Note: the PDK is modified. The flow below ran on ASAP7 with modified .lib files, in which the cells' delays, pin capacitances and power were randomly rescaled. The results are therefore not those of the original ASAP7. The other PDK files (.lef, .gds, wire RC) are unchanged.

**src/rtl/dmem_port_arbiter_if.sv**
```systemverilog
// Bus bundle for dmem_port_arbiter: CPU MEM-stage side, DMA/loader side,
// data-memory/IO side and the stall performance counter.
// The slave modport is the arbiter's view; the master modport is the view of
// whatever drives the requesters and models the memory.
interface dmem_port_arbiter_if;
    // CPU MEM stage
    logic        cpu_req;
    logic        cpu_we;
    logic [31:0] cpu_addr;
    logic [31:0] cpu_wdata;
    logic [31:0] cpu_rdata;
    logic        cpu_stall;
    // DMA / loader master
    logic        dma_req;
    logic        dma_we;
    logic [31:0] dma_addr;
    logic [31:0] dma_wdata;
    logic        dma_last;
    logic        dma_gnt;
    logic [31:0] dma_rdata;
    logic        dma_err;
    logic        dma_err_clr;
    // Data memory / IO port
    logic [31:0] mem_addr;
    logic [31:0] mem_wdata;
    logic        mem_we;
    logic [31:0] mem_rdata;
    // Performance
    logic [15:0] perf_stall;

    modport slave (
        input  cpu_req, cpu_we, cpu_addr, cpu_wdata,
        output cpu_rdata, cpu_stall,
        input  dma_req, dma_we, dma_addr, dma_wdata, dma_last, dma_err_clr,
        output dma_gnt, dma_rdata, dma_err,
        output mem_addr, mem_wdata, mem_we,
        input  mem_rdata,
        output perf_stall
    );

    modport master (
        output cpu_req, cpu_we, cpu_addr, cpu_wdata,
        input  cpu_rdata, cpu_stall,
        output dma_req, dma_we, dma_addr, dma_wdata, dma_last, dma_err_clr,
        input  dma_gnt, dma_rdata, dma_err,
        input  mem_addr, mem_wdata, mem_we,
        output mem_rdata,
        input  perf_stall
    );
endinterface

```
**src/rtl/dmem_port_arbiter.sv**
```systemverilog
// dmem_port_arbiter: shares the single data-memory/IO port between the CPU
// MEM stage (priority) and a burst DMA/loader master. DMA waiting behind the
// CPU is force-granted after MAX_WAIT cycles; a DMA grant is released after
// at most BURST_MAX beats, followed by one HOLD cycle back to the CPU.
// Optional feature macro: DMEM_ARB_PERF_EN builds the CPU stall-cycle counter
// on perf_stall; without it perf_stall is tied to zero.
module dmem_port_arbiter #(
    parameter int unsigned MAX_WAIT  = 8,   // 1..255
    parameter int unsigned BURST_MAX = 16   // 1..255
) (
    input  logic                   ram_clock,
    input  logic                   resetn,
    dmem_port_arbiter_if.slave     bus
);

    typedef enum logic [1:0] {
        ST_CPU  = 2'd0,
        ST_DMA  = 2'd1,
        ST_HOLD = 2'd2
    } state_t;

    localparam logic [7:0] WAIT_LAST = 8'(MAX_WAIT - 1);
    localparam logic [7:0] BEAT_LAST = 8'(BURST_MAX - 1);

    state_t      state_r;
    state_t      state_s;
    logic [7:0]  wait_cnt_r;
    logic [7:0]  wait_cnt_s;
    logic [7:0]  beat_cnt_r;
    logic [7:0]  beat_cnt_s;
    logic        dma_err_r;
    logic        dma_err_s;
    logic        io_hit_s;
    logic        dma_beat_s;
    logic        dma_owns_s;

    // The top 256 bytes of the address space are memory-mapped IO.
    assign io_hit_s   = (bus.dma_addr[31:8] == 24'hffffff);
    // Grant is decoded from registered state only, never from dma_req.
    assign dma_owns_s = (state_r == ST_DMA);
    assign dma_beat_s = dma_owns_s & bus.dma_req;

    // State, wait counter, beat counter and sticky error register.
    always_ff @(posedge ram_clock or negedge resetn) begin
        if (!resetn) begin
            state_r    <= ST_CPU;
            wait_cnt_r <= 8'd0;
            beat_cnt_r <= 8'd0;
            dma_err_r  <= 1'b0;
        end else begin
            state_r    <= state_s;
            wait_cnt_r <= wait_cnt_s;
            beat_cnt_r <= beat_cnt_s;
            dma_err_r  <= dma_err_s;
        end
    end

    // Next-state logic: CPU priority, bounded DMA wait and bounded burst.
    always_comb begin
        state_s    = state_r;
        wait_cnt_s = wait_cnt_r;
        beat_cnt_s = beat_cnt_r;
        case (state_r)
            ST_CPU: begin
                if (bus.dma_req && bus.cpu_req) begin
                    if (wait_cnt_r != 8'hff) begin
                        wait_cnt_s = wait_cnt_r + 8'd1;
                    end else begin
                        wait_cnt_s = wait_cnt_r;
                    end
                end else begin
                    wait_cnt_s = 8'd0;
                end
                if (bus.dma_req && (!bus.cpu_req || (wait_cnt_r == WAIT_LAST))) begin
                    state_s    = ST_DMA;
                    beat_cnt_s = 8'd0;
                    wait_cnt_s = 8'd0;
                end else begin
                    state_s = ST_CPU;
                end
            end
            ST_DMA: begin
                wait_cnt_s = 8'd0;
                if (bus.dma_req) begin
                    beat_cnt_s = beat_cnt_r + 8'd1;
                    if (bus.dma_last || (beat_cnt_r == BEAT_LAST)) begin
                        state_s = ST_HOLD;
                    end else begin
                        state_s = ST_DMA;
                    end
                end else begin
                    // Burst abandoned: hand the port back.
                    state_s = ST_HOLD;
                end
            end
            ST_HOLD: begin
                wait_cnt_s = 8'd0;
                state_s    = ST_CPU;
            end
            default: begin
                state_s    = ST_CPU;
                wait_cnt_s = 8'd0;
                beat_cnt_s = 8'd0;
            end
        endcase
    end

    // Sticky IO-write error; a new error in the clear cycle keeps it set.
    always_comb begin
        dma_err_s = dma_err_r;
        if (dma_beat_s && bus.dma_we && io_hit_s) begin
            dma_err_s = 1'b1;
        end else if (bus.dma_err_clr) begin
            dma_err_s = 1'b0;
        end else begin
            dma_err_s = dma_err_r;
        end
    end

    // Port mux: the owner selected by registered state drives the memory.
    always_comb begin
        bus.mem_addr  = bus.cpu_addr;
        bus.mem_wdata = bus.cpu_wdata;
        bus.mem_we    = 1'b0;
        if (dma_owns_s) begin
            bus.mem_addr  = bus.dma_addr;
            bus.mem_wdata = bus.dma_wdata;
            bus.mem_we    = bus.dma_req & bus.dma_we & ~io_hit_s;
        end else begin
            bus.mem_addr  = bus.cpu_addr;
            bus.mem_wdata = bus.cpu_wdata;
            bus.mem_we    = bus.cpu_req & bus.cpu_we;
        end
    end

    assign bus.cpu_rdata = bus.mem_rdata;
    assign bus.dma_rdata = bus.mem_rdata;
    assign bus.dma_gnt   = dma_owns_s;
    assign bus.cpu_stall = dma_owns_s & bus.cpu_req;
    assign bus.dma_err   = dma_err_r;

`ifdef DMEM_ARB_PERF_EN
    logic [15:0] perf_stall_r;

    // Saturating count of cycles in which the pipeline is held.
    always_ff @(posedge ram_clock or negedge resetn) begin
        if (!resetn) begin
            perf_stall_r <= 16'h0000;
        end else if (bus.cpu_stall && (perf_stall_r != 16'hffff)) begin
            perf_stall_r <= perf_stall_r + 16'h0001;
        end else begin
            perf_stall_r <= perf_stall_r;
        end
    end

    assign bus.perf_stall = perf_stall_r;
`else
    assign bus.perf_stall = 16'h0000;
`endif

endmodule

```
**src/flat_wrapper.sv**
```systemverilog
// flat-port wrapper written by rule: the top's interface ports become plain ports
module dmem_port_arbiter_flat 
#(
    parameter int unsigned MAX_WAIT  = 8,            
    parameter int unsigned BURST_MAX = 16            
)
  (ram_clock, resetn, bus_cpu_req, bus_cpu_we, bus_cpu_addr, bus_cpu_wdata, bus_cpu_rdata, bus_cpu_stall, bus_dma_req, bus_dma_we, bus_dma_addr, bus_dma_wdata, bus_dma_last, bus_dma_err_clr, bus_dma_gnt, bus_dma_rdata, bus_dma_err, bus_mem_addr, bus_mem_wdata, bus_mem_we, bus_mem_rdata, bus_perf_stall);
  dmem_port_arbiter_if bus_i ();
  input  logic ram_clock;
  input  logic resetn;
  input wire logic [$bits(bus_i.cpu_req)-1:0] bus_cpu_req;
  input wire logic [$bits(bus_i.cpu_we)-1:0] bus_cpu_we;
  input wire logic [$bits(bus_i.cpu_addr)-1:0] bus_cpu_addr;
  input wire logic [$bits(bus_i.cpu_wdata)-1:0] bus_cpu_wdata;
  output wire logic [$bits(bus_i.cpu_rdata)-1:0] bus_cpu_rdata;
  output wire logic [$bits(bus_i.cpu_stall)-1:0] bus_cpu_stall;
  input wire logic [$bits(bus_i.dma_req)-1:0] bus_dma_req;
  input wire logic [$bits(bus_i.dma_we)-1:0] bus_dma_we;
  input wire logic [$bits(bus_i.dma_addr)-1:0] bus_dma_addr;
  input wire logic [$bits(bus_i.dma_wdata)-1:0] bus_dma_wdata;
  input wire logic [$bits(bus_i.dma_last)-1:0] bus_dma_last;
  input wire logic [$bits(bus_i.dma_err_clr)-1:0] bus_dma_err_clr;
  output wire logic [$bits(bus_i.dma_gnt)-1:0] bus_dma_gnt;
  output wire logic [$bits(bus_i.dma_rdata)-1:0] bus_dma_rdata;
  output wire logic [$bits(bus_i.dma_err)-1:0] bus_dma_err;
  output wire logic [$bits(bus_i.mem_addr)-1:0] bus_mem_addr;
  output wire logic [$bits(bus_i.mem_wdata)-1:0] bus_mem_wdata;
  output wire logic [$bits(bus_i.mem_we)-1:0] bus_mem_we;
  input wire logic [$bits(bus_i.mem_rdata)-1:0] bus_mem_rdata;
  output wire logic [$bits(bus_i.perf_stall)-1:0] bus_perf_stall;
  assign bus_i.cpu_req = bus_cpu_req;
  assign bus_i.cpu_we = bus_cpu_we;
  assign bus_i.cpu_addr = bus_cpu_addr;
  assign bus_i.cpu_wdata = bus_cpu_wdata;
  assign bus_cpu_rdata = bus_i.cpu_rdata;
  assign bus_cpu_stall = bus_i.cpu_stall;
  assign bus_i.dma_req = bus_dma_req;
  assign bus_i.dma_we = bus_dma_we;
  assign bus_i.dma_addr = bus_dma_addr;
  assign bus_i.dma_wdata = bus_dma_wdata;
  assign bus_i.dma_last = bus_dma_last;
  assign bus_i.dma_err_clr = bus_dma_err_clr;
  assign bus_dma_gnt = bus_i.dma_gnt;
  assign bus_dma_rdata = bus_i.dma_rdata;
  assign bus_dma_err = bus_i.dma_err;
  assign bus_mem_addr = bus_i.mem_addr;
  assign bus_mem_wdata = bus_i.mem_wdata;
  assign bus_mem_we = bus_i.mem_we;
  assign bus_i.mem_rdata = bus_mem_rdata;
  assign bus_perf_stall = bus_i.perf_stall;
  dmem_port_arbiter #(.MAX_WAIT(MAX_WAIT), .BURST_MAX(BURST_MAX)) u_core (.ram_clock(ram_clock), .resetn(resetn), .bus(bus_i));
endmodule
```
**config.mk**
```make
export PLATFORM = asap7
export DESIGN_NAME = dmem_port_arbiter_flat
export DESIGN_NICKNAME = d
export VERILOG_FILES = /design/src/rtl/dmem_port_arbiter_if.sv /design/src/rtl/dmem_port_arbiter.sv /design/src/flat_wrapper.sv
export SDC_FILE = /design/constraint.sdc
export NUM_CORES = 1
export LEC_CHECK = 0
export ABC_AREA = 1
export BUFFER_PORTS_ARGS = -buffer_cell BUFx2_ASAP7_75t_R
export CORE_MARGIN = 1
export CORE_UTILIZATION = 40
export CORNER = WC
export CTS_BUF_LIST = BUFx4_ASAP7_75t_R BUFx8_ASAP7_75t_R
export DETAILED_ROUTE_END_ITERATION = 12
export PLACE_DENSITY_LB_ADDON = 0.3
export SLEW_MARGIN = 10
export SYNTH_ARGS = -nofsm -noshare
export SYNTH_HDL_FRONTEND = slang
export SYNTH_SLANG_ARGS = --single-unit
export TNS_END_PERCENT = 30
export WC_NLDM_LIB_FILES = /design/modified/asap7sc7p5t_AO_RVT_SS_nldm_211120.lib /design/modified/asap7sc7p5t_INVBUF_RVT_SS_nldm_220122.lib /design/modified/asap7sc7p5t_OA_RVT_SS_nldm_211120.lib /design/modified/asap7sc7p5t_SIMPLE_RVT_SS_nldm_211120.lib /design/modified/asap7sc7p5t_SEQ_RVT_SS_nldm_220123.lib
```
**constraint.sdc**
```tcl
# times in ps, capacitances in fF
create_clock -name ram_clock -period 1120 [get_ports ram_clock]
set_input_delay 224 -clock ram_clock [delete_from_list [all_inputs] [get_ports ram_clock]]
set_output_delay 224 -clock ram_clock [all_outputs]
set_load 1 [all_outputs]
```
**asap7_excerpts/config.mk**
```make
# From asap7/config.mk (excerpt)
# A value set with ?= is a default, which the design's own settings replace.
export DONT_USE_CELLS          = *x1p*_ASAP7* *xp*_ASAP7*
export DONT_USE_CELLS          += SDF* ICG*
export IO_PLACER_H             ?= M4
export IO_PLACER_V             ?= M5
export MIN_ROUTING_LAYER       ?= M2
export MIN_CLK_ROUTING_LAYER   ?= M4
export MAX_ROUTING_LAYER       ?= M7
```
**asap7_excerpts/tech.lef**
```lef
# From asap7/lef/asap7_tech_1x_201209.lef (excerpt)
LAYER M2
  TYPE ROUTING ;
  DIRECTION HORIZONTAL ;
  WIDTH 0.018 ;
  PITCH 0.045 0.036 ;
END M2
LAYER M3
  TYPE ROUTING ;
  DIRECTION VERTICAL ;
  PITCH 0.036 ;
  WIDTH 0.018 ;
END M3
LAYER M4
  TYPE ROUTING ;
  DIRECTION HORIZONTAL ;
  PITCH 0.048 ;
  WIDTH 0.024 ;
END M4
LAYER M5
  TYPE ROUTING ;
  DIRECTION VERTICAL ;
  PITCH 0.048 ;
  WIDTH 0.024 ;
END M5
LAYER M6
  TYPE ROUTING ;
  DIRECTION HORIZONTAL ;
  PITCH 0.064 ;
  WIDTH 0.032 ;
END M6
LAYER M7
  TYPE ROUTING ;
  DIRECTION VERTICAL ;
  PITCH 0.064 ;
  WIDTH 0.032 ;
  TYPE ROUTING ;
  DIRECTION VERTICAL ;
END M7
# From asap7/lef/asap7sc7p5t_28_R_1x_220121a.lef (excerpt)
SITE asap7sc7p5t
  CLASS CORE ;
  SIZE 0.054 BY 0.270 ;
END asap7sc7p5t
```
**asap7_excerpts/setRC.tcl**
```tcl
# From asap7/setRC.tcl (excerpt)
# Resistance in kohm and capacitance in fF, per um of wire. Final timing uses extracted values instead.
set_layer_rc -layer M2 -resistance 4.62311E-02 -capacitance 1.84542E-01
set_layer_rc -layer M3 -resistance 3.63251E-02 -capacitance 1.53955E-01
set_layer_rc -layer M4 -resistance 2.03083E-02 -capacitance 1.89434E-01
set_layer_rc -layer M5 -resistance 1.93005E-02 -capacitance 1.71593E-01
set_layer_rc -layer M6 -resistance 1.18619E-02 -capacitance 1.76146E-01
set_layer_rc -layer M7 -resistance 1.25311E-02 -capacitance 1.47030E-01
set_wire_rc -signal -resistance 3.23151E-02 -capacitance 1.73323E-01
set_wire_rc -clock -resistance 5.13971E-02 -capacitance 1.44549E-01
```
**asap7_excerpts/modified/cells.lib**
```liberty
/* modified .lib (not the original values) */
/* An excerpt, not the whole library; the values are the modified ones that the flow read. Cells:
   for some kinds of gate, the type with the most instances after synthesis of the first run. Some
   cells of the worst setup path after layout of the first run are included. Some of that path's
   arcs have their delay table, with only the index points near the path's slews and loads. Further
   tables are examples, with their first few index points only. All files have the units and
   conditions of the first. Other cells, attributes and tables are omitted. */
/* /design/modified/asap7sc7p5t_AO_RVT_SS_nldm_211120.lib (modified) */
library (asap7sc7p5t_AO_RVT_SS_nldm_211120) {
  delay_model : table_lookup;
  capacitive_load_unit (1,ff);
  leakage_power_unit : "1pW";
  time_unit : "1ps";
  voltage_unit : "1V";
  nom_voltage : 0.63;
  lu_table_template (delay_template_7x7_x1) {
    variable_1 : input_net_transition;
    variable_2 : total_output_net_capacitance;
  }
  cell (AO21x1_ASAP7_75t_R) {
    area : 0.08748;
    leakage_power () {
      value : 1436.01;
    }
    pin (Y) {
      direction : output;
      function : "(A1 * A2) + (B)";
      timing () {
        related_pin : "A2";
        timing_sense : positive_unate;
        timing_type : combinational;
        cell_fall (delay_template_7x7_x1) {
          index_1 ("80, 160");
          index_2 ("0.72, 1.44");
          values ( \
            "83.7981, 92.628", \
            "103.279, 112.604" \
          );
        }
      }
    }
    pin (A1) {
      direction : input;
      capacitance : 0.41675;
      rise_capacitance : 0.41675;
      fall_capacitance : 0.410719;
    }
    pin (A2) {
      direction : input;
      capacitance : 0.427884;
      rise_capacitance : 0.427691;
      fall_capacitance : 0.427884;
    }
    pin (B) {
      direction : input;
      capacitance : 0.428604;
      rise_capacitance : 0.425526;
      fall_capacitance : 0.428604;
    }
  }
}
/* /design/modified/asap7sc7p5t_INVBUF_RVT_SS_nldm_220122.lib (modified) */
library (asap7sc7p5t_INVBUF_RVT_SS_nldm_211120) {
  lu_table_template (delay_template_7x7_x1) {
    variable_1 : input_net_transition;
    variable_2 : total_output_net_capacitance;
  }
  power_lut_template (power_template_7x7_x1) {
    variable_1 : input_transition_time;
    variable_2 : total_output_net_capacitance;
  }
  cell (BUFx2_ASAP7_75t_R) {
    area : 0.0729;
    leakage_power () {
      value : 1395.57;
    }
    pin (Y) {
      direction : output;
      function : "A";
      timing () {
        related_pin : "A";
        timing_sense : positive_unate;
        timing_type : combinational;
        cell_fall (delay_template_7x7_x1) {
          index_1 ("10, 20, 40");
          index_2 ("1.44, 2.88");
          values ( \
            "40.7857, 47.2244", \
            "45.8122, 52.2737", \
            "55.585, 62.0572" \
          );
        }
      }
      internal_power () {
        related_pin : "A";
        rise_power (power_template_7x7_x1) {
          index_1 ("5, 10, 20");
          index_2 ("1.44, 2.88");
          values ( \
            "0.195816, 0.204735", \
            "0.193109, 0.201729", \
            "0.187153, 0.194457" \
          );
        }
      }
    }
    pin (A) {
      direction : input;
      capacitance : 0.46598;
      rise_capacitance : 0.46598;
      fall_capacitance : 0.465865;
    }
  }
  cell (INVx1_ASAP7_75t_R) {
    area : 0.04374;
    leakage_power () {
      value : 891.019;
    }
    pin (Y) {
      direction : output;
      function : "!A";
    }
    pin (A) {
      direction : input;
      capacitance : 0.526677;
      rise_capacitance : 0.526677;
      fall_capacitance : 0.526082;
    }
  }
  cell (INVx3_ASAP7_75t_R) {
    area : 0.0729;
    pin (Y) {
      direction : output;
      function : "!A";
      timing () {
        related_pin : "A";
        timing_sense : negative_unate;
        timing_type : combinational;
        cell_rise (delay_template_7x7_x1) {
          index_1 ("80, 160, 320");
          index_2 ("23.04, 46.08, 92.16");
          values ( \
            "111.181, 176.506, 309.501", \
            "149.666, 216.605, 349.785", \
            "203.454, 295.094, 432.639" \
          );
        }
      }
    }
    pin (A) {
      direction : input;
      capacitance : 1.49437;
      rise_capacitance : 1.49437;
      fall_capacitance : 1.49222;
    }
  }
  cell (INVx5_ASAP7_75t_R) {
    area : 0.10206;
    pin (Y) {
      direction : output;
      function : "!A";
      timing () {
        related_pin : "A";
        timing_sense : negative_unate;
        timing_type : combinational;
        cell_fall (delay_template_7x7_x1) {
          index_1 ("40, 80, 160");
          index_2 ("23.04, 46.08");
          values ( \
            "54.3578, 84.2648", \
            "73.472, 105.253", \
            "101.964, 144.248" \
          );
        }
      }
    }
    pin (A) {
      direction : input;
      capacitance : 2.45499;
      rise_capacitance : 2.45499;
      fall_capacitance : 2.4524;
    }
  }
}
/* /design/modified/asap7sc7p5t_OA_RVT_SS_nldm_211120.lib (modified) */
library (asap7sc7p5t_OA_RVT_SS_nldm_211120) {
  lu_table_template (delay_template_7x7_x1) {
    variable_1 : input_net_transition;
    variable_2 : total_output_net_capacitance;
  }
  cell (OAI21x1_ASAP7_75t_R) {
    area : 0.11664;
    leakage_power () {
      value : 1737.38;
    }
    pin (Y) {
      direction : output;
      function : "(!A1 * !A2) + (!B)";
      timing () {
        related_pin : "A1";
        timing_sense : negative_unate;
        timing_type : combinational;
        cell_rise (delay_template_7x7_x1) {
          index_1 ("5, 10, 20");
          index_2 ("0.72, 1.44");
          values ( \
            "14.6587, 19.1947", \
            "16.0272, 20.5416", \
            "18.9619, 23.4877" \
          );
        }
      }
    }
    pin (A1) {
      direction : input;
      capacitance : 0.915134;
      rise_capacitance : 0.915134;
      fall_capacitance : 0.906447;
    }
    pin (A2) {
      direction : input;
      capacitance : 0.778187;
      rise_capacitance : 0.778187;
      fall_capacitance : 0.776524;
    }
    pin (B) {
      direction : input;
      capacitance : 1.03913;
      rise_capacitance : 1.03831;
      fall_capacitance : 1.03913;
    }
  }
}
/* /design/modified/asap7sc7p5t_SIMPLE_RVT_SS_nldm_211120.lib (modified) */
library (asap7sc7p5t_SIMPLE_RVT_SS_nldm_211120) {
  lu_table_template (delay_template_7x7_x1) {
    variable_1 : input_net_transition;
    variable_2 : total_output_net_capacitance;
  }
  power_lut_template (power_template_7x7_x1) {
    variable_1 : input_transition_time;
    variable_2 : total_output_net_capacitance;
  }
  cell (AND2x4_ASAP7_75t_R) {
    area : 0.1458;
    pin (Y) {
      direction : output;
      function : "(A * B)";
      timing () {
        related_pin : "B";
        timing_sense : positive_unate;
        timing_type : combinational;
        cell_rise (delay_template_7x7_x1) {
          index_1 ("160, 320");
          index_2 ("5.76, 11.52, 23.04");
          values ( \
            "71.2768, 82.5262, 103.484", \
            "89.3884, 100.895, 121.752" \
          );
        }
      }
    }
    pin (A) {
      direction : input;
      capacitance : 0.695553;
      rise_capacitance : 0.695553;
      fall_capacitance : 0.681284;
    }
    pin (B) {
      direction : input;
      capacitance : 0.667857;
      rise_capacitance : 0.667464;
      fall_capacitance : 0.667857;
    }
  }
  cell (AND3x1_ASAP7_75t_R) {
    area : 0.08748;
    leakage_power () {
      value : 1718.89;
    }
    pin (Y) {
      direction : output;
      function : "(A * B * C)";
      internal_power () {
        related_pin : "C";
        rise_power (power_template_7x7_x1) {
          index_1 ("5, 10");
          index_2 ("0.72, 1.44, 2.88");
          values ( \
            "0.0686553, 0.0712066, 0.0738299", \
            "0.0670169, 0.0695115, 0.0721321" \
          );
        }
      }
    }
    pin (A) {
      direction : input;
      capacitance : 0.400528;
      rise_capacitance : 0.399344;
      fall_capacitance : 0.400528;
    }
    pin (B) {
      direction : input;
      capacitance : 0.373127;
      rise_capacitance : 0.373127;
      fall_capacitance : 0.366448;
    }
    pin (C) {
      direction : input;
      capacitance : 0.37255;
      rise_capacitance : 0.37255;
      fall_capacitance : 0.364581;
    }
  }
  cell (NAND2x1_ASAP7_75t_R) {
    area : 0.08748;
    leakage_power () {
      value : 1203.48;
    }
    pin (Y) {
      direction : output;
      function : "(!A) + (!B)";
      timing () {
        related_pin : "A";
        timing_sense : negative_unate;
        timing_type : combinational;
        cell_rise (delay_template_7x7_x1) {
          index_1 ("5, 10");
          index_2 ("0.72, 1.44");
          values ( \
            "16.6058, 21.8713", \
            "18.4298, 23.7405" \
          );
        }
      }
    }
    pin (A) {
      direction : input;
      capacitance : 0.897152;
      rise_capacitance : 0.897152;
      fall_capacitance : 0.865647;
    }
    pin (B) {
      direction : input;
      capacitance : 0.896711;
      rise_capacitance : 0.896621;
      fall_capacitance : 0.896711;
    }
  }
  cell (NOR2x1_ASAP7_75t_R) {
    area : 0.08748;
    leakage_power () {
      value : 1366.06;
    }
    pin (Y) {
      direction : output;
      function : "(!A * !B)";
      timing () {
        related_pin : "A";
        timing_sense : negative_unate;
        timing_type : combinational;
        cell_rise (delay_template_7x7_x1) {
          index_1 ("5, 10, 20");
          index_2 ("0.72, 1.44");
          values ( \
            "17.0125, 22.6857", \
            "19.0037, 24.7189", \
            "22.4507, 28.2086" \
          );
        }
      }
    }
    pin (A) {
      direction : input;
      capacitance : 0.959009;
      rise_capacitance : 0.931354;
      fall_capacitance : 0.959009;
    }
    pin (B) {
      direction : input;
      capacitance : 0.974767;
      rise_capacitance : 0.974767;
      fall_capacitance : 0.97301;
    }
  }
  cell (OR3x1_ASAP7_75t_R) {
    area : 0.08748;
    leakage_power () {
      value : 985.427;
    }
    pin (Y) {
      direction : output;
      function : "(A) + (B) + (C)";
      timing () {
        related_pin : "A";
        timing_sense : positive_unate;
        timing_type : combinational;
        cell_rise (delay_template_7x7_x1) {
          index_1 ("5, 10");
          index_2 ("0.72, 1.44, 2.88");
          values ( \
            "29.0687, 36.4328, 50.5441", \
            "31.704, 39.1043, 53.282" \
          );
        }
      }
    }
    pin (A) {
      direction : input;
      capacitance : 0.422868;
      rise_capacitance : 0.422868;
      fall_capacitance : 0.422298;
    }
    pin (B) {
      direction : input;
      capacitance : 0.393395;
      rise_capacitance : 0.388318;
      fall_capacitance : 0.393395;
    }
    pin (C) {
      direction : input;
      capacitance : 0.393796;
      rise_capacitance : 0.386917;
      fall_capacitance : 0.393796;
    }
  }
  cell (TIEHIx1_ASAP7_75t_R) {
    area : 0.04374;
    leakage_power () {
      value : 1.09466;
    }
    pin (H) {
      direction : output;
      function : "1";
    }
  }
  cell (XOR2x2_ASAP7_75t_R) {
    area : 0.16038;
    leakage_power () {
      value : 2633.22;
    }
    pin (Y) {
      direction : output;
      function : "(A * !B) + (!A * B)";
      timing () {
        related_pin : "A";
        timing_sense : positive_unate;
        timing_type : combinational;
        when : "!B";
        cell_rise (delay_template_7x7_x1) {
          index_1 ("5, 10");
          index_2 ("1.44, 2.88, 5.76");
          values ( \
            "47.299, 56.0415, 71.1048", \
            "49.3846, 58.1084, 73.161" \
          );
        }
      }
    }
    pin (A) {
      direction : input;
      capacitance : 0.686277;
      rise_capacitance : 0.634641;
      fall_capacitance : 0.686277;
    }
    pin (B) {
      direction : input;
      capacitance : 0.729936;
      rise_capacitance : 0.729936;
      fall_capacitance : 0.723453;
    }
  }
}
/* /design/modified/asap7sc7p5t_SEQ_RVT_SS_nldm_220123.lib (modified) */
library (asap7sc7p5t_SEQ_RVT_SS_nldm_220123) {
  lu_table_template (delay_template_7x7) {
    variable_1 : input_net_transition;
    variable_2 : total_output_net_capacitance;
  }
  power_lut_template (passive_power_template_7x1) {
    variable_1 : input_transition_time;
  }
  cell (DFFASRHQNx1_ASAP7_75t_R) {
    area : 0.37908;
    leakage_power () {
      value : 4204.61;
    }
    pin (QN) {
      direction : output;
      function : "IQN";
      timing () {
        related_pin : "CLK";
        timing_sense : non_unate;
        timing_type : rising_edge;
        cell_fall (delay_template_7x7) {
          index_1 ("40, 80");
          index_2 ("1.44, 2.88, 5.76");
          values ( \
            "154.222, 175.684, 206.686", \
            "170.911, 192.374, 223.408" \
          );
        }
      }
    }
    pin (CLK) {
      direction : input;
      capacitance : 0.360205;
      rise_capacitance : 0.360205;
      fall_capacitance : 0.359719;
      internal_power () {
        when : "(!D * !RESETN * !SETN * !QN)";
        rise_power (passive_power_template_7x1) {
          index_1 ("5, 10, 20");
          values ( \
            "0.335383, 0.3329, 0.328965" \
          );
        }
      }
    }
    pin (D) {
      direction : input;
      capacitance : 0.438083;
      rise_capacitance : 0.438083;
      fall_capacitance : 0.433005;
    }
    pin (RESETN) {
      direction : input;
      capacitance : 0.584341;
      rise_capacitance : 0.584341;
      fall_capacitance : 0.581885;
    }
    pin (SETN) {
      direction : input;
      capacitance : 0.85192;
      rise_capacitance : 0.85192;
      fall_capacitance : 0.851497;
    }
    ff (IQN,IQNN) {
      clear : "!SETN";
      clocked_on : "CLK";
      next_state : "!D";
      preset : "!RESETN";
    }
  }
}
```
(results with the modified .lib)
* Use of the excerpt's cells after synthesis of the first run *
cells by type
  cell type                     count  area of all instances (sq um)
  BUFx2                         110    8.019
  AND3x1                        69     6.036
  AO21x1                        68     5.949
  INVx1                         25     1.094
  DFFASRHQNx1                   19     7.203
  NAND2x1                       15     1.312
  OAI21x1                       14     1.633
  XOR2x2                        7      1.123
  NOR2x1                        5      0.437
  AND2x4                        1      0.146
  INVx5                         1      0.102
  OR3x1                         1      0.087
  INVx3                         1      0.073
  TIEHIx1                       1      0.044
  types not in the excerpt (9)  94     10.337
  all cells                     431    43.594

* Worst setup path after layout of the first run, arc by arc *
Extracted parasitics: loads include the wires, and delays are computed at the effective capacitance, not at the whole load.

start of the path
  path kind = reg-to-output
  launch clock arrival = 103.9 ps

arc by arc
  cell type    arc        edges         input wire delay (ps)  input transition (ps)  load (fF)  arc delay (ps)
  DFFASRHQNx1  CLK to QN  rise to fall  0.0                    43.6                   2.62       173.3
  INVx3        A to Y     fall to rise  0.2                    87.3                   35.33      142.8
  AND2x4       B to Y     rise to rise  3.1                    256.4                  6.98       84.3
  INVx5        A to Y     rise to fall  0.7                    42.8                   35.84      62.6
  AO21x1       A2 to Y    fall to fall  17.4                   129.2                  0.89       97.9
  BUFx2        A to Y     fall to fall  0.1                    36.2                   1.25       52.8

end of the path
  data arrival time = 739.4 ps
  data required time = 896.0 ps
  setup slack = 156.6 ps

(results with the modified .lib)
==> impl_metrics.env, run 1 <==
export IMPL_outcome="complete, no violations"
export IMPL_hold_viol_final=0
export IMPL_grt_max_degree=69
export IMPL_wirelength_m2_um=356
export IMPL_dr_pass1_iters=4
export IMPL_crit_path_cell_trace="INVx3 -> AND2x4 -> INVx5 -> AO21x1 -> BUFx2"
export IMPL_postCtsSetupBuffers=0
export IMPL_vias_per_cell=6.460
export IMPL_p_sw_frac=0.2864
export IMPL_die_area_um2=154.7
export IMPL_power_uw=66.05
export IMPL_cts_clk_slew_worst_paths_ps=44
export IMPL_worst_r2r_cell_count=7
export IMPL_drt_drc_violations_left=0
export IMPL_grt_first_pass_wirelength_um=1617
export IMPL_critical_path_required_ps=896
export IMPL_final_layout_size_suffix_gt1_frac=0.4614
export IMPL_arrival_worst_endpoint_ps=739
export IMPL_design_portCount=316
export IMPL_fillers=553
export IMPL_hold_path_startpoint="bus_dma_err_clr"
export IMPL_path_max_fanout=67
export IMPL_fp_dieW_um=12.44
export IMPL_slowest_stage="DFFASRHQNx1_ASAP7_75t_R"
export IMPL_cp_buffers_inverters=3
export IMPL_cts_buffer_depth=2
export IMPL_syn_inst=431
export IMPL_global_route_overflow_total=0
export IMPL_globalRouteTotalUtil=0.07883
export IMPL_initial_drt_markers=38
export IMPL_worst_setup_path_start_kind="register"
export IMPL_synth_avg_cell_area_um2=0.1011
export IMPL_cellInternalPower_uw=46.64
export IMPL_ant_nets=0
export IMPL_cts_tree="done"
export IMPL_total_wirelength_of_the_detailed_routed_design_um=1120
export IMPL_leakage_nw=492.3
export IMPL_ctsHtreeMaxLevel=1
export IMPL_ff2ff_setup_slack_ps=455
export IMPL_floorplan_die_height_um=12.44
export IMPL_grt_pass1_vias=3470
export IMPL_initial_utilization=0.4098
export IMPL_detail_route_wl_per_cell_um=1.928
export IMPL_end_kind="primary output"
export IMPL_fmax_mhz=1038
export IMPL_timing_critical_path_slowest_cell_delay_ps=173
export IMPL_min_to="u_core.bus.dma_err"
export IMPL_hold_path_depth=2
export IMPL_actual_slew_at_the_worst_max_slew_pin_ps=260.6
export IMPL_clock_skew_final_ps=4.681
export IMPL_vdd_ir_drop_max_mv=0.5605
export IMPL_cts_hold_buf=0
export IMPL_maxCapViolations=0
export IMPL_synth_seq_area_share=0.1652
export IMPL_timing_hold_worst_class="input port to register"
export IMPL_crit_path_class="register to primary output"
export IMPL_insertedDiodeCount=0
export IMPL_place_gp_congestion=0.5432
export IMPL_routed_vias=3753
export IMPL_power_combinational_fraction=0.577
export IMPL_syn_area_um2=43.59
export IMPL_grt_setup_unrepaired="false"
export IMPL_design_core_area_um2=106.4
export IMPL_area_grow_syn2layout_pct=10.84
export IMPL_sequentialPowerShare=0.246
export IMPL_synthesis_yosys_warnings=1
export IMPL_placement_io_buffers=203
export IMPL_max_slew_margin=0.1857
export IMPL_reg2reg_from="u_core.state_r[0]"
export IMPL_dp_hpwl_um=927.6
export IMPL_worst_r2r_endpoint="u_core.beat_cnt_r[1]"
export IMPL_pwr_density_cell_nw_per_um2=1367
export IMPL_tritoncts_num_buffers=3
export IMPL_p_sw_uw=18.92
export IMPL_final_min_period_over_clock_period=0.8602
export IMPL_fin_tns_setup_ps=0
export IMPL_p_clk_frac=0.177
export IMPL_tritoncts_num_sinks=19
export IMPL_m4_length_um=176
export IMPL_cpLargestDelayFamily="buffers and inverters"
export IMPL_period_minus_slack_ps=963.4
export IMPL_synth_seq_cells=19
export IMPL_report_final_slew_viol_count=0
export IMPL_clock_network_latency_to_the_later_pin_of_the_worst_skew_pair_ps=104
export IMPL_nets=674
export IMPL_m3RoutedLength_um=446
export IMPL_clock_tree_root_cell="BUFx4_ASAP7_75t_R"
export IMPL_cell_rows=38
export IMPL_post_synth_num_cell_types=23
export IMPL_setup_viol=0
export IMPL_postCtsResizedCells=0
## power groups by stage
stage               Sequential, mW  Combinational [mW]  Clock, mW
floorplan                   0.0167              0.0402          0
global placement            0.0167              0.0382          0
detailed placement          0.0168              0.0383          0
CTS                         0.0162              0.0383     0.0119
global route                0.0163              0.0401     0.0121
finish                      0.0162              0.0381     0.0117
## synthesized netlist by cell type (all sizes together)
cell type | instances | share of area
AO21 | 68 | 0.14
NAND2 | 15 | 0.030
AND2 | 9 | 0.019
XOR2 | 7 | 0.026
OAI22 | 5 | 0.017
OA21 | 7 | 0.016
INV | 27 | 0.029
AND4 | 10 | 0.023
TIELO | 1 | 0.0010
NAND3 | 5 | 0.018
OAI21 | 14 | 0.037
TIEHI | 1 | 0.0010
OR3 | 1 | 0.0020
DFFASRHQN | 19 | 0.17
BUF | 167 | 0.33
AOI21 | 1 | 0.0027
NOR2 | 5 | 0.010
AND3 | 69 | 0.14
## state kept, by name, indices dropped and copies added, names as in the netlist
signal	cells
u_core.beat_cnt_r	8
u_core.bus.dma_err	1
u_core.wait_cnt_r	8
u_core.state_r	2
## layout by cell type (no fill, tap or decap), drive strengths merged
cell,n
NOR2,5
TIEHI,19
OR3,1
BUF,208
AND3,69
NAND2,15
AO21,68
OA21,7
OAI21,14
OAI22,5
TIELO,16
AOI21,1
NAND3,5
AND4,10
DFFASRHQN,19
AND2,9
XOR2,7
INV,27
## layout make-up
cell class | instances | area (µm²) | area share
multi-input combinational | 216 | 20.81 | 0.4306
tie | 35 | 1.531 | 0.03168
clock buffer | 4 | 0.4082 | 0.008449
timing repair buffer | 204 | 14.89 | 0.3081
tap | 76 | 2.216 | 0.04587
sequential | 19 | 7.203 | 0.1491
inverter | 27 | 1.268 | 0.02625
## worst max-delay path by stage
stage	slack, ps	depth (start not counted)	start	to
floorplan	440	8	u_core.state_r[0]	bus_mem_addr[0]
global placement	297	5	u_core.state_r[0]	bus_mem_wdata[0]
detailed placement	282	5	u_core.state_r[0]	bus_mem_wdata[0]
CTS	157	5	u_core.state_r[0]	bus_mem_wdata[0]
global route	119	5	u_core.state_r[0]	bus_mem_wdata[0]
finish	157	5	u_core.state_r[0]	bus_mem_wdata[0]
## layer usage
metal  vias to the layer above  share of wire  track usage
M1                        1404              -            -
M2                        1802           0.32       0.1676
M3                         328           0.40       0.1458
M4                         183           0.16      0.03316
M5                          36           0.12      0.03647
M6                           0         0.0089     0.009488
M7                           -              0            0
## cell families (layout without fill, tap and decap cells)
kind of cell | count (synthesis) | in the layout | share of synthesized area
other | 2 | 35 | 0.002007
DFF | 19 | 19 | 0.1652
AOI/OAI and AO/OA | 95 | 95 | 0.2097
xor gates and xnor gates | 7 | 7 | 0.02575
and+or+nand+nor | 114 | 114 | 0.2418
buffers and inverters | 194 | 235 | 0.3555
## stage by stage
step	cell area [µm²]	instances	setup WS [ps]	util	hold WS, ps
floorplan	45.04	464	439.6	-	111.4
global placement	47.91	577	296.6	0.4504	117.0
detailed placement	47.91	577	282.5	0.4504	118.3
CTS	48.32	581	156.8	0.4542	113.8
global route	48.32	581	118.9	0.4542	112.7
finish	48.32	581	156.6	0.4542	114.8
No activity file was read; power rests on OpenSTA's default activity.
==> inputs of run 2 (changes only) <==
Settings changed: BUFFER_PORTS_ARGS -buffer_cell BUFx2_ASAP7_75t_R to default, CORE_AREA from default to 1 1 9.9 10.1, CORE_MARGIN 1 to default, CORE_UTILIZATION 40 to default, DIE_AREA from default to 0 0 10.9 11.1, DONT_BUFFER_PORTS from default to 1.
(results with the modified .lib)
==> run 2 against run 1 <==
Net effect: sequential share of layout area rose by 6.8 points; clock skew fell by 0.19 ps; sequential power barely moved; setup slack improved by 39 ps; clock power barely moved; register-to-register slack improved by 7 ps; largest power group unchanged.
==> impl_metrics.env, run 2 (synthesis results as in run 1) <==
export IMPL_outcome="complete, no violations"
export IMPL_global_route_overflow_total=0
export IMPL_wirelength_m2_um=275
export IMPL_detail_route_wl_per_cell_um=2.560
export IMPL_crit_path_class="register to primary output"
export IMPL_routed_vias=2819
export IMPL_cts_clk_slew_worst_paths_ps=42
export IMPL_period_minus_slack_ps=924.2
export IMPL_setup_viol=0
export IMPL_grt_max_degree=69
export IMPL_finalNonFillerCells=368
export IMPL_final_min_period_over_clock_period=0.8252
export IMPL_leakage_nw=346.8
export IMPL_worst_setup_path_start_kind="register"
export IMPL_layout_cell_area_non_filler_um2=33.23
export IMPL_actual_slew_at_the_worst_max_slew_pin_ps=259.3
export IMPL_ff2ff_setup_slack_ps=462
export IMPL_m3RoutedLength_um=366
export IMPL_postCtsSetupBuffers=0
export IMPL_hold_viol_final=0
export IMPL_clock_tree_root_cell="BUFx4_ASAP7_75t_R"
export IMPL_tritoncts_num_buffers=3
export IMPL_pre_cts_slack_ps=324.2
export IMPL_nets=471
export IMPL_max_slew_margin=0.1896
export IMPL_cts_hold_buf=0
export IMPL_cell_rows=33
export IMPL_share_of_the_core_filled_with_cells_in_the_final_layout=0.4211
export IMPL_dp_hpwl_um=778.5
export IMPL_vdd_ir_drop_max_mv=0.3525
export IMPL_place_area_um2=32.82
export IMPL_final_common_cell="AND3x1_ASAP7_75t_R"
export IMPL_pwr_density_cell_nw_per_um2=1451
export IMPL_numPlacedInstances=364
export IMPL_power_uw=48.22
export IMPL_arrival_worst_endpoint_ps=700
export IMPL_worst_hold_margin_ps=55.78
export IMPL_cts_tree="done"
export IMPL_final_layout_size_suffix_gt1_frac=0.09934
export IMPL_ctsHtreeMaxLevel=1
export IMPL_layout_cells_most_common_list="69 x AND3x1_ASAP7_75t_R, 68 x AO21x1_ASAP7_75t_R, 25 x INVx1_ASAP7_75t_R, 19 x DFFASRHQNx1_ASAP7_75t_R, 19 x TIEHIx1_ASAP7_75t_R"
export IMPL_maxCapViolations=0
export IMPL_insertedDiodeCount=0
export IMPL_place_gp_congestion=0.5331
export IMPL_design_core_area_um2=78.91
export IMPL_m4_length_um=163
export IMPL_report_final_slew_viol_count=0
export IMPL_drt_drc_violations_left=0
export IMPL_fin_tns_setup_ps=0
export IMPL_clock_network_latency_to_the_later_pin_of_the_worst_skew_pair_ps=104
export IMPL_end_kind="primary output"
export IMPL_clock_skew_final_ps=4.488
export IMPL_placement_io_buffers=0
export IMPL_initial_utilization=0.5525
export IMPL_ant_nets=0
export IMPL_postCtsResizedCells=0
export IMPL_grt_pass1_vias=2686
export IMPL_area_grow_syn2layout_pct=-23.78
export IMPL_timing_hold_worst_class="input port to async pin"
export IMPL_worst_slack_setup_final_ps=195.8
export IMPL_tritoncts_num_sinks=19
export IMPL_fp_dieW_um=10.90
export IMPL_die_area_um2=121.0
export IMPL_dr_pass1_iters=2
export IMPL_design_portCount=316
export IMPL_globalRouteTotalUtil=0.08494
export IMPL_initial_drt_markers=65
export IMPL_fmax_mhz=1082
export IMPL_cts_buffer_depth=2
export IMPL_grt_setup_unrepaired="false"
export IMPL_total_wirelength_of_the_detailed_routed_design_um=942
export IMPL_path_max_fanout=67
export IMPL_grt_first_pass_wirelength_um=1343
export IMPL_biggestRegsByFlops="u_core.beat_cnt_r (8), u_core.wait_cnt_r (8), u_core.state_r (2)"
export IMPL_vias_per_cell=7.660
export IMPL_floorplan_die_height_um=11.10
export IMPL_critical_path_required_ps=896
==> run 2: metal layers <==
layer / global-route usage / up-vias / share of wire
M1: - / 998 / -
M2: 0.1599 / 1313 / 0.29
M3: 0.1494 / 283 / 0.39
M4: 0.05289 / 181 / 0.17
M5: 0.05111 / 44 / 0.13
M6: 0.01463 / 0 / 0.015
M7: 0 / - / 0
==> run 2: worst paths after layout <==
path	start	end	cells after the start
setup / recovery	u_core.state_r[0]	bus_mem_wdata[31]	4
hold / removal	resetn	u_core.wait_cnt_r[7]	0
setup reg to reg	u_core.state_r[0]	u_core.beat_cnt_r[1]	7
hold reg to reg	u_core.bus.dma_err	u_core.bus.dma_err	1
max in group asynchronous	resetn	u_core.state_r[0]	0
min in group ram_clock	bus_dma_err_clr	u_core.bus.dma_err	1
==> run 2: final cells by class <==
| type | instances | area (µm²) |
|---|---|---|
| Sequential cell | 19 | 7.203 |
| Timing Repair Buffer | 1 | 0.08748 |
| Inverter | 27 | 1.268 |
| Multi-Input combinational cell | 216 | 20.81 |
| Tap cell | 66 | 1.925 |
| Fill cell | 390 | 45.68 |
| Tie cell | 35 | 1.531 |
| Clock buffer | 4 | 0.4082 |
==> run 2: worst max-delay path, cell delays in order, from the launching register on <==
cell,delay [ps]
DFFASRHQNx1_ASAP7_75t_R,171
INVx3_ASAP7_75t_R,142
AND2x4_ASAP7_75t_R,86
INVx5_ASAP7_75t_R,60
AO21x1_ASAP7_75t_R,114
==> run 2: where the power goes <==
group          internal (mW)  switching [mW]  leakage, nW
clock network        0.00714         0.00434         4.88
registers             0.0155        0.000714         36.9
logic                0.00990          0.0103          305
total                 0.0325          0.0154          347
==> inputs of run 3 (changes only) <==
Clock period 1120 ps to 940 ps, I/O delays scaled along.
(results with the modified .lib)
==> run 3 against run 2 <==
Net effect: sequential share of layout area is 0.057 points lower; flip-flop and latch count did not move; critical path type unchanged; cell area up 0.26%; register-to-register slack got worse by 80 ps; setup slack worse by 46 ps; clock skew down 0.14 ps; core utilization rose by 0.11 points.
==> impl_metrics.env, run 3 (synthesis results as in run 1) <==
export IMPL_outcome="complete, no violations"
export IMPL_biggestRegsByFlops="u_core.beat_cnt_r (8), u_core.wait_cnt_r (8), u_core.state_r (2)"
export IMPL_postCtsResizedCells=0
export IMPL_max_slew_margin=0.1929
export IMPL_tritoncts_num_sinks=19
export IMPL_fin_tns_setup_ps=0
export IMPL_cpLargestDelayFamily="flip-flops"
export IMPL_ctsHtreeMaxLevel=1
export IMPL_crit_path_class="register to primary output"
export IMPL_vias_per_cell=7.699
export IMPL_worst_r2r_cell_count=4
export IMPL_postCtsSetupBuffers=0
export IMPL_drt_drc_violations_left=0
export IMPL_cell_rows=33
export IMPL_vdd_ir_drop_max_mv=0.5213
export IMPL_insertedDiodeCount=0
export IMPL_worst_r2r_endpoint="u_core.beat_cnt_r[4]"
export IMPL_end_kind="primary output"
export IMPL_maxCapViolations=0
export IMPL_share_of_the_core_filled_with_cells_in_the_final_layout=0.4222
export IMPL_clock_network_latency_to_the_later_pin_of_the_worst_skew_pair_ps=102
export IMPL_setup_viol=0
export IMPL_place_area_um2=32.91
export IMPL_grt_setup_unrepaired="false"
export IMPL_numPlacedInstances=365
export IMPL_slowest_stage="DFFASRHQNx1_ASAP7_75t_R"
export IMPL_floorplan_die_height_um=11.10
export IMPL_timing_critical_path_slowest_cell_delay_ps=173
export IMPL_layout_cell_area_non_filler_um2=33.32
export IMPL_design_core_area_um2=78.91
export IMPL_initial_utilization=0.5525
export IMPL_global_route_overflow_total=0
export IMPL_cts_clk_slew_worst_paths_ps=41
export IMPL_grt_max_degree=69
export IMPL_cts_buffer_depth=2
export IMPL_path_max_fanout=66
export IMPL_ff2ff_setup_slack_ps=381
export IMPL_finalNonFillerCells=369
export IMPL_area_grow_syn2layout_pct=-23.58
export IMPL_ant_nets=0
export IMPL_actual_slew_at_the_worst_max_slew_pin_ps=258.3
export IMPL_crit_path_cell_trace="INVx3 -> BUFx3 -> AND3x1 -> AO21x1"
export IMPL_total_wirelength_of_the_detailed_routed_design_um=942
export IMPL_dr_pass1_iters=4
export IMPL_initial_drt_markers=58
export IMPL_pre_cts_slack_ps=278.3
export IMPL_layout_cells_most_common_list="69 x AND3x1_ASAP7_75t_R, 68 x AO21x1_ASAP7_75t_R, 25 x INVx1_ASAP7_75t_R, 19 x DFFASRHQNx1_ASAP7_75t_R, 19 x TIEHIx1_ASAP7_75t_R"
export IMPL_tritoncts_num_buffers=3
export IMPL_design_portCount=316
export IMPL_cp_buffers_inverters=2
export IMPL_fp_dieW_um=10.90
export IMPL_die_area_um2=121.0
export IMPL_worst_slack_setup_final_ps=149.8
export IMPL_period_minus_slack_ps=790.2
export IMPL_final_min_period_over_clock_period=0.8407
export IMPL_hold_viol_final=0
export IMPL_cts_hold_buf=0
export IMPL_clock_skew_final_ps=4.352
export IMPL_placement_io_buffers=0
export IMPL_reg2reg_from="u_core.state_r[1]"
export IMPL_worst_setup_path_start_kind="register"
export IMPL_cts_tree="done"
export IMPL_pwr_density_cell_nw_per_um2=1721
export IMPL_crit_start="u_core.state_r[0]"
export IMPL_fmax_mhz=1265
export IMPL_critical_path_required_ps=752
export IMPL_dp_hpwl_um=785.3
export IMPL_detail_route_wl_per_cell_um=2.553
export IMPL_arrival_worst_endpoint_ps=602
export IMPL_report_final_slew_viol_count=0
export IMPL_routed_vias=2841
export IMPL_power_uw=57.33
export IMPL_nets=472
export IMPL_globalRouteTotalUtil=0.08587
export IMPL_grt_first_pass_wirelength_um=1357
export IMPL_worst_hold_margin_ps=21.58
export IMPL_clock_tree_root_cell="BUFx4_ASAP7_75t_R"
export IMPL_grt_pass1_vias=2667
export IMPL_final_common_cell="AND3x1_ASAP7_75t_R"
export IMPL_final_layout_size_suffix_gt1_frac=0.1023
export IMPL_timing_hold_worst_class="input port to async pin"
export IMPL_leakage_nw=348.4
export IMPL_place_gp_congestion=0.5312
==> run 3: power breakdown <==
group	leakage [nW]	internal (mW)	switching [mW]
combinational	307	0.0120	0.0122
sequential	36.9	0.0184	0.000863
clock	4.88	0.00850	0.00502
==> run 3: worst max-delay path by stage <==
stage          depth (start not counted)  slack [ps]                 to
2_1_floorplan                          8         296    bus_mem_addr[0]
3_3_place_gp                           4         289  bus_mem_wdata[25]
3_5_place_dp                           4         278  bus_mem_wdata[25]
4_1_cts                                4         153  bus_mem_wdata[25]
5_1_grt                                4         133  bus_mem_wdata[24]
6_report                               4         150  bus_mem_wdata[25]
==> run 3: area by class of cell <==
cell class,count,area (µm²)
well taps,66,1.925
multi-input cells,216,20.81
tie cells,35,1.531
flip-flops and latches,19,7.203
fillers,421,45.59
clock buffers,4,0.4082
repair buffers,2,0.1750
inverters,27,1.268
==> run 3: per-layer routing <==
layer / wire [µm] / track usage / share of wire / vias to the layer above
M3: 357 / 0.1451 / 0.38 / 299
M5: 127 / 0.05529 / 0.13 / 44
M7: 0 / 0 / 0 / -
M1: - / - / - / 1000
M6: 14 / 0.01463 / 0.015 / 0
M2: 274 / 0.1604 / 0.29 / 1320
M4: 168 / 0.05913 / 0.18 / 178
